==> src/rtl/audio_proc_transceiver_if.sv <==
// audio_proc_transceiver_if: ADC link (spi_mosi, spi_cs in; serial_clk out), dac_pdm_out and RED/GREEN/BLUE status LEDs
interface audio_proc_transceiver_if;
  logic spi_mosi;
  logic spi_cs;
  logic serial_clk;
  logic dac_pdm_out;
  logic RED_LED;
  logic GREEN_LED;
  logic BLUE_LED;
  modport master(output spi_mosi, spi_cs, input serial_clk, dac_pdm_out, RED_LED, GREEN_LED, BLUE_LED);
  modport slave(input spi_mosi, spi_cs, output serial_clk, dac_pdm_out, RED_LED, GREEN_LED, BLUE_LED);
endinterface

==> src/rtl/audio_proc_transceiver.sv <==
// audio_proc_transceiver: bit clock gen + PCM deserialiser + sigma-delta PDM DAC; ports input_clk, reset_n (active-high async), bus (slave: spi_mosi/spi_cs in, serial_clk/dac_pdm_out/LEDs out)
module audio_proc_transceiver #(
  parameter int CLK_DIV = 4,
  parameter int DATA_W  = 16
) (
  input logic input_clk,
  input logic reset_n,
  audio_proc_transceiver_if.slave bus
);
  localparam int CW = $clog2(CLK_DIV);
  localparam int BW = $clog2(DATA_W);
  logic [CW-1:0] div_cnt, div_nxt;
  logic [BW-1:0] bit_cnt;
  logic [DATA_W-1:0] shift, sample, word;
  logic [DATA_W:0] acc, sum;
  logic rise_evt, last_bit;
  always_comb begin
    div_nxt  = (div_cnt == CW'(CLK_DIV - 1)) ? '0 : div_cnt + CW'(1);
    rise_evt = div_nxt == CW'(CLK_DIV / 2);
    last_bit = bit_cnt == BW'(DATA_W - 1);
    word     = {shift[DATA_W-2:0], bus.spi_mosi};
    sum      = {1'b0, acc[DATA_W-1:0]} + {1'b0, sample};
  end
  always_ff @(posedge input_clk or posedge reset_n)
    if (reset_n) begin
      div_cnt         <= '0;
      bit_cnt         <= '0;
      shift           <= '0;
      sample          <= {1'b1, {(DATA_W-1){1'b0}}};
      acc             <= '0;
      bus.serial_clk  <= 1'b0;
      bus.dac_pdm_out <= 1'b0;
      bus.RED_LED     <= 1'b1;
      bus.GREEN_LED   <= 1'b0;
      bus.BLUE_LED    <= 1'b0;
    end else begin
      div_cnt         <= div_nxt;
      bus.serial_clk  <= div_nxt >= CW'(CLK_DIV / 2);
      acc             <= sum;
      bus.dac_pdm_out <= sum[DATA_W];
      bus.RED_LED     <= 1'b0;
      if (rise_evt) begin
        if (bus.spi_cs) bit_cnt <= '0;
        else begin
          shift   <= word;
          bit_cnt <= last_bit ? '0 : bit_cnt + BW'(1);
          if (last_bit) begin
            sample        <= {~word[DATA_W-1], word[DATA_W-2:0]};
            bus.GREEN_LED <= ~bus.GREEN_LED;
            bus.BLUE_LED  <= word[DATA_W-1];
          end
        end
      end
    end
endmodule

==> src/flat_wrapper.sv <==
// flat-port wrapper written by rule: the top's interface ports become plain ports
module audio_proc_transceiver_flat 
#(
  parameter int CLK_DIV = 4,
  parameter int DATA_W  = 16
)
  (input_clk, reset_n, bus_spi_mosi, bus_spi_cs, bus_serial_clk, bus_dac_pdm_out, bus_RED_LED, bus_GREEN_LED, bus_BLUE_LED);
  audio_proc_transceiver_if bus_i ();
  input logic input_clk;
  input logic reset_n;
  input wire logic [$bits(bus_i.spi_mosi)-1:0] bus_spi_mosi;
  input wire logic [$bits(bus_i.spi_cs)-1:0] bus_spi_cs;
  output wire logic [$bits(bus_i.serial_clk)-1:0] bus_serial_clk;
  output wire logic [$bits(bus_i.dac_pdm_out)-1:0] bus_dac_pdm_out;
  output wire logic [$bits(bus_i.RED_LED)-1:0] bus_RED_LED;
  output wire logic [$bits(bus_i.GREEN_LED)-1:0] bus_GREEN_LED;
  output wire logic [$bits(bus_i.BLUE_LED)-1:0] bus_BLUE_LED;
  assign bus_i.spi_mosi = bus_spi_mosi;
  assign bus_i.spi_cs = bus_spi_cs;
  assign bus_serial_clk = bus_i.serial_clk;
  assign bus_dac_pdm_out = bus_i.dac_pdm_out;
  assign bus_RED_LED = bus_i.RED_LED;
  assign bus_GREEN_LED = bus_i.GREEN_LED;
  assign bus_BLUE_LED = bus_i.BLUE_LED;
  audio_proc_transceiver #(.CLK_DIV(CLK_DIV), .DATA_W(DATA_W)) u_core (.input_clk(input_clk), .reset_n(reset_n), .bus(bus_i));
endmodule
==> config.mk <==
export PLATFORM = ihp-sg13g2
export DESIGN_NAME = audio_proc_transceiver_flat
export DESIGN_NICKNAME = d
export VERILOG_FILES = /design/src/rtl/audio_proc_transceiver_if.sv /design/src/rtl/audio_proc_transceiver.sv /design/src/flat_wrapper.sv
export SDC_FILE = /design/constraint.sdc
export NUM_CORES = 1
export LEC_CHECK = 0
export ABC_AREA = 1
export BUFFER_PORTS_ARGS = -buffer_cell sg13g2_buf_2
export CAP_MARGIN = 20
export CORE_MARGIN = 20
export CORE_UTILIZATION = 55
export CTS_CLUSTER_DIAMETER = 80
export DETAILED_ROUTE_END_ITERATION = 16
export PLACE_DENSITY = 0.8
export SLEW_MARGIN = 20
export SYNTH_ARGS = -nofsm -noshare
export SYNTH_HDL_FRONTEND = slang
export SYNTH_SLANG_ARGS = --single-unit
==> constraint.sdc <==
create_clock -name input_clk -period 2.2 [get_ports input_clk]
set_clock_uncertainty 0.15 [all_clocks]
set_input_delay 0.22 -clock input_clk [delete_from_list [all_inputs] [get_ports input_clk]]
set_output_delay 0.22 -clock input_clk [all_outputs]
set_load 0.03 [all_outputs]
==> results.sh, run 1 <==
export IMPL_top_layer="Metal4"
export IMPL_vdd_drop_max_uv=4030
export IMPL_cp_required_ps=2260
export IMPL_p_leak_nw=201
export IMPL_finalSetupTns_ps=0
export IMPL_grt_pass1_wl_mm=10.1
export IMPL_failed_checks="fanout limit"
export IMPL_cts_max_path_buffers=2
export IMPL_avgSynthCellArea_um2=17.1
export IMPL_cp_start_kind="flop"
export IMPL_cts_tree="built"
export IMPL_grt_max_degree=17
export IMPL_path_clk_slew_ps=30
export IMPL_worst_pin_slew_ps=305
export IMPL_metal3WireLength_mm=2.55
export IMPL_dp_hpwl_mm=4.27
export IMPL_synth_main_ff_cell="dfrbpq_1"
export IMPL_drt_wirelength_per_cell_um=18.6
export IMPL_yosysMostFrequentCell="dfrbpq_1"
export IMPL_synth_top_area_share_pct=59.0
export IMPL_fanout_violations=1
export IMPL_holdCritPathClass="input pin to async pin"
export IMPL_cts_buffers=17
export IMPL_netlist_area_um2=4730
export IMPL_timing_slew_headroom_pct=87.9
export IMPL_die_area_um2=17600
export IMPL_fin_crit_sh_pct=80.2
export IMPL_cts_sinks=57
export IMPL_core_area_um2=8010
export IMPL_seq_area_frac_synth_pct=59.0
export IMPL_postRouteAntennaNets=0
export IMPL_synth_cells=277
export IMPL_overflow=0
export IMPL_path_buf_inv=0
export IMPL_crit_chain="nand2_2, o21ai_1, nand2_2, nand3_1, nand3_1, nand2_2, nand3_1, nand2_2, nand3_1, nand2_2, nand2_2, nand3_1, nand3_1, nand2_2, nand3_1, nand2_1"
export IMPL_drive_gt1_share_pct=12.8
export IMPL_synth_warnings=1
export IMPL_crit_fanout=3
export IMPL_finalPower_w=0.00321
export IMPL_power_density_nw_per_um2=603
export IMPL_drcViolationCount=0
export IMPL_area_growth_pct=12.5
export IMPL_die_x_um=133
export IMPL_internal_power_w=0.00254
export IMPL_io_pins=9
export IMPL_power_frac_comb_pct=17.3
export IMPL_drv_slew=0
export IMPL_place_congestion=0.480
export IMPL_viasPerCell=5.52
export IMPL_p_sw_share_pct=21.0
export IMPL_wl_metal4_um=78
export IMPL_taps=0
export IMPL_setup_violations=0
export IMPL_p_sw_w=0.000674
export IMPL_end_kind="flop"
export IMPL_reg2reg_slack_ps=440
export IMPL_cap_viol_max_count=0
export IMPL_max_freq_mhz=567
export IMPL_rsz0062_at_grt="false"
export IMPL_syn_num_nets=281
export IMPL_synth_top_area_cell="dfrbpq_1"
export IMPL_synthTopCellsByCount="dfrbpq_1 (57), nand2_1 (54), inv_1 (38)"
export IMPL_fillers=388
export IMPL_netlist_top_cells_area="dfrbpq_1 (59%), nand2_1 (8.3%), o21ai_1 (4.8%)"
export IMPL_antenna_found_initial=0
export IMPL_insertion_delay_ps=330
export IMPL_dr_first_iter_drc_count=96
export IMPL_dr_pass1_iters=4
export IMPL_rows=23
export IMPL_cp_arrival_ps=1830
export IMPL_gr_usage_all_layers_pct=5.18
export IMPL_fin_nets=319
export IMPL_synth_cell_type_count=21
export IMPL_ys_seq_elements=57
export IMPL_critical_path_top_delay_family="simple AND/OR/NAND/NOR gates"
export IMPL_portBuffers=8
export IMPL_cp_slowest_cell="dfrbpq_1"
export IMPL_wl_metal2_mm=3.34
export IMPL_routed_wirelength_mm=5.96
export IMPL_setup_worst_path_class="flop to flop"
export IMPL_outcome="finished, violations left"
export IMPL_slowest_delay_ps=200
export IMPL_cts_setup_buffers=0
export IMPL_hold_viol_final=0
export IMPL_pwr_share_clk_pct=26.7
export IMPL_period_needed_ps=1760
export IMPL_vias=1765
export IMPL_grt_pass1_vias=1808
export IMPL_initial_core_util_pct=59.1
export IMPL_die_h_um=133
export IMPL_ctsRootBufferMaster="buf_4"
export IMPL_diodes=0
export IMPL_htreeDepth=4
export IMPL_seq_power_share_pct=56.0
==> through the flow <==
step | cell area, µm² | hold WS [ps] | setup slack, ps | util [%] | cells
after floorplan | 4730 | 106 | 623 | - | 277
after global placement | 4880 | 119 | 497 | 60.9 | 295
after detailed placement | 4880 | 121 | 422 | 60.9 | 295
after CTS | 5330 | 90.8 | 427 | 66.5 | 320
after global routing | 5330 | 95.9 | 264 | 66.5 | 320
final | 5330 | 93.9 | 435 | 66.5 | 320
==> power by group through the flow <==
stage	logic (W)	registers, W	clock network [W]
CTS	0.000558	0.00180	0.000873
global route	0.000627	0.00182	0.000922
detailed placement	0.000559	0.00181	0
finish	0.000555	0.00180	0.000856
global placement	0.000537	0.00181	0
floorplan	0.000461	0.00180	0
==> flip-flops by register name, summed over array words and instances (netlist names) <==
| register | cells |
|---|---|
| u_core.bus.BLUE_LED | 1 |
| u_core.bus.GREEN_LED | 1 |
| u_core.bus.serial_clk | 1 |
| u_core.bus.RED_LED | 1 |
| u_core.bit_cnt | 4 |
| u_core.shift | 15 |
| u_core.sample | 16 |
| u_core.acc | 16 |
| u_core.div_cnt | 1 |
| u_core.bus.dac_pdm_out | 1 |
==> cells in the final DEF (no fill, tap or decap) <==
cell type and instances:
nand2_1 54, buf_1 16, mux2_1 8, buf_2 9
xnor2_1 7, a21oi_1 10, nand2_2 11, nor3_1 2
inv_1 45, nand2b_2 1, xor2_1 12, a22oi_1 2
nor2_1 13, mux2_2 1, buf_8 16, o21ai_1 25
dlygate4sd3_1 1, nand3_1 12, nor2b_1 6, or2_2 1
tiehi 1, nor2_2 1, dfrbpq_1 57, buf_4 1
nand2b_1 8
==> routing by layer <==
metal | up-vias | track usage (%)
Metal1 | 990 | -
Metal5 | - | 0
Metal3 | 16 | 8.37
Metal2 | 759 | 12.9
Metal4 | 0 | 0
==> what timing repair did <==
action | CTS | global route
hold buffers | 1 | 0
gates resized for setup | 0 | 0
hold endpoints to repair | 2 | 0
==> cell type report <==
cell class                 count  area [µm²]  share of cell area, %
sequential                    57        2790                   52.4
inverter                      38         207                   3.88
clock buffer                  17         392                   7.36
tie                            1        7.26                  0.136
timing repair buffer          26         214                   4.02
clock inverter                 7        38.1                  0.715
multi-input combinational    174        1680                   31.5
==> kinds of logic (layout without fill, tap and decap cells) <==
group / Yosys count / count (layout) / synth area share [%]
DFF: 57 / 57 / 59.0
AOI/OAI and AO/OA: 37 / 37 / 7.17
muxes: 9 / 9 / 3.49
xor gates and xnor gates: 19 / 19 / 5.83
buffers and inverters: 45 / 88 / 5.44
other: 1 / 1 / 0.153
and+or+nand+nor: 109 / 109 / 18.9
==> path summary, 6_finish.rpt <==
check / start / depth (start not counted) / end
setup / recovery: u_core.sample[0]$_DFFE_PP0P_ / 16 / u_core.acc[15]$_DFF_PP0_
hold / removal: reset_n / 2 / u_core.acc[0]$_DFF_PP0_
setup reg to reg: u_core.sample[0]$_DFFE_PP0P_ / 16 / u_core.acc[15]$_DFF_PP0_
hold reg to reg: u_core.div_cnt[0]$_DFF_PP0_ / 1 / u_core.bus.serial_clk$_DFF_PP0_
max in group asynchronous: reset_n / 4 / u_core.shift[13]$_DFFE_PP0P_
min in group input_clk: bus_spi_cs / 5 / u_core.bit_cnt[0]$_DFFE_PP0P_
No activity file was read; power rests on OpenSTA's default activity.
==> inputs of run 2 (changes only) <==
Settings changed: CORE_UTILIZATION 55 to 54, PLACE_DENSITY 0.8 to 0.82.
Clock period 2.2 ns to 1.6 ns, I/O delays scaled along.
==> run 2 against run 1 <==
The run ends with fanout limit, setup timing unresolved. Sequential share of layout area down 2.5 points. Register-to-register slack worse by 480 ps. Cell area up 5.1%. Clock-buffer cell count unchanged. Routed wire length up 9.6%. Hold slack better by 33 ps. Die area up 1.3%. Global-route usage up 0.50 points. Largest cell class unchanged.
==> results.sh, run 2 (same netlist as run 1, synthesis figures left out) <==
export IMPL_drt_wirelength_per_cell_um=18.5
export IMPL_slowest_delay_ps=190
export IMPL_p_leak_nw=218
export IMPL_layout_setup_ws_ps=-41.5
export IMPL_portBuffers=8
export IMPL_grt_pass1_vias=1938
export IMPL_vdd_drop_max_uv=6590
export IMPL_final_common_cell="dfrbpq_1"
export IMPL_dp_cells=309
export IMPL_htreeDepth=4
export IMPL_grt_pass1_wl_mm=11.1
export IMPL_setup_violations=4
export IMPL_dp_hpwl_mm=4.53
export IMPL_internal_power_w=0.00359
export IMPL_gr_usage_all_layers_pct=5.68
export IMPL_placed_cell_area_um2=4990
export IMPL_final_cells=353
export IMPL_initial_core_util_pct=56.0
export IMPL_core_area_um2=8450
export IMPL_hold_viol_final=0
export IMPL_drcViolationCount=0
export IMPL_crit_chain="nand2_2, o21ai_1, nand2_2, nand3_1, nand3_1, nand2_2, nand3_1, nand2_2, nand3_1, nand2_2, nand2_2, nand3_1, nand3_1, nand2_2, nand2_2, nand2_2, nand2_1"
export IMPL_finalInstanceArea_um2=5600
export IMPL_postRouteAntennaNets=0
export IMPL_rsz0062_at_grt="true"
export IMPL_routed_wirelength_mm=6.54
export IMPL_outcome="finished, violations left"
export IMPL_cp_arrival_ps=1710
export IMPL_worst_pin_slew_ps=244
export IMPL_die_h_um=134
export IMPL_vias=1911
export IMPL_drv_slew=0
export IMPL_place_congestion=0.486
export IMPL_dr_pass1_iters=4
export IMPL_taps=0
export IMPL_cp_slowest_cell="dfrbpq_2"
export IMPL_cts_max_path_buffers=2
export IMPL_cts_sinks=57
export IMPL_fillers=399
export IMPL_viasPerCell=5.41
export IMPL_cp_required_ps=1670
export IMPL_end_kind="flop"
export IMPL_area_growth_pct=18.2
export IMPL_fin_nets=352
export IMPL_path_clk_slew_ps=30
export IMPL_dr_first_iter_drc_count=131
export IMPL_fin_crit_sh_pct=103
export IMPL_holdCritPathClass="flop to flop"
export IMPL_seq_power_share_pct=54.1
export IMPL_final_cell_mix="dfrbpq_1 (56), nand2_1 (53), inv_1 (45), buf_1 (43), o21ai_1 (25)"
export IMPL_cp_start_kind="flop"
export IMPL_die_x_um=134
export IMPL_drive_gt1_share_pct=13.3
export IMPL_period_needed_ps=1640
export IMPL_ctsRootBufferMaster="buf_4"
export IMPL_insertion_delay_ps=330
export IMPL_power_frac_comb_pct=20.2
export IMPL_cts_tree="built"
export IMPL_cap_viol_max_count=0
export IMPL_diodes=0
export IMPL_die_area_um2=17900
export IMPL_io_pins=9
export IMPL_max_freq_mhz=609
export IMPL_failed_checks="fanout limit, setup timing"
export IMPL_p_sw_w=0.000985
export IMPL_crit_fanout=3
export IMPL_cts_buffers=17
export IMPL_pwr_share_clk_pct=25.7
export IMPL_power_density_nw_per_um2=818
export IMPL_fanout_violations=1
export IMPL_overflow=0
export IMPL_setup_worst_path_class="flop to flop"
export IMPL_grt_max_degree=17
export IMPL_antenna_found_initial=0
export IMPL_rows=24
export IMPL_p_sw_share_pct=21.5
export IMPL_timing_slew_headroom_pct=90.3
export IMPL_crit_top_cell="nand2_2"
export IMPL_largestRegisters="u_core.acc (16), u_core.sample (16), u_core.shift (15)"
==> run 2: cell count changes in the layout (fill, tap and decap cells not counted), sizes merged <==
cell	change
buf	+31
dlygate4sd3	+2
==> run 2: per-layer routing <==
| metal | wire length [µm] | GRT usage (%) | share of wire (%) |
|---|---|---|---|
| Metal2 | 3940 | 15.3 | 60 |
| Metal3 | 2560 | 8.34 | 39 |
| Metal4 | 37 | 0 | 0.57 |
| Metal5 | 0 | 0 | 0 |
==> run 2: area by class of cell <==
type / count / area, µm² / area share [%]
clock buffer: 17 / 392 / 7.00
clock inverter: 7 / 38.1 / 0.681
inverter: 38 / 207 / 3.70
multi-input combinational: 174 / 1680 / 30.0
sequential: 57 / 2790 / 49.9
tie: 1 / 7.26 / 0.130
timing repair buffer: 59 / 479 / 8.56
==> run 2: critical path: cells and delay by family (launching register included) <==
| kind | cells | cell delay (ps) |
|---|---|---|
| AOI/OAI and AO/OA | 1 | 140 |
| DFF | 1 | 190 |
| and+or+nand+nor | 16 | 1040 |
==> run 2: power by group through the flow <==
stage | Combinational, W | Sequential (W) | Clock (W)
floorplan | 0.000634 | 0.00247 | 0
global placement | 0.000791 | 0.00248 | 0
detailed placement | 0.000818 | 0.00249 | 0
CTS | 0.000896 | 0.00248 | 0.00119
global route | 0.00104 | 0.00250 | 0.00126
finish | 0.000926 | 0.00248 | 0.00117
==> run 2: per-stage QoR <==
stage               TNS (ps)  hold WS, ps  setup slack (ps)  utilization (%)  power, W
finish                 -69.1          127             -41.5             66.3   0.00458
global route            -900          146              -179             66.3   0.00480
CTS                    -14.8         5.61             -14.8             65.8   0.00457
detailed placement      -126          119             -55.4             59.1   0.00331
global placement       -17.3          117             -13.0             59.1   0.00327
floorplan                  0          106              31.9                -   0.00311
==> run 2: worst paths after layout <==
| kind | startpoint | endpoint | slack, ps | cells past startpoint |
|---|---|---|---|---|
| setup / recovery | u_core.sample[0]$_DFFE_PP0P_ | u_core.acc[15]$_DFF_PP0_ | -40 | 17 |
| hold / removal | u_core.div_cnt[0]$_DFF_PP0_ | u_core.bus.serial_clk$_DFF_PP0_ | 130 | 1 |
| setup reg to reg | u_core.sample[0]$_DFFE_PP0P_ | u_core.acc[15]$_DFF_PP0_ | -40 | 17 |
| hold reg to reg | u_core.div_cnt[0]$_DFF_PP0_ | u_core.bus.serial_clk$_DFF_PP0_ | 130 | 1 |
| max in group asynchronous | reset_n | u_core.shift[12]$_DFFE_PP0P_ | 470 | 5 |
| min in group asynchronous | reset_n | u_core.sample[0]$_DFFE_PP0P_ | 390 | 3 |
==> run 2: repair_timing <==
item	4_1_cts	5_1_grt
pin swaps	1	3
endpoints found under the setup margin	4	8
hold buffers	2	1
endpoints found under the hold margin	3	3
setup buffers	15	6
gates resized for setup	0	2
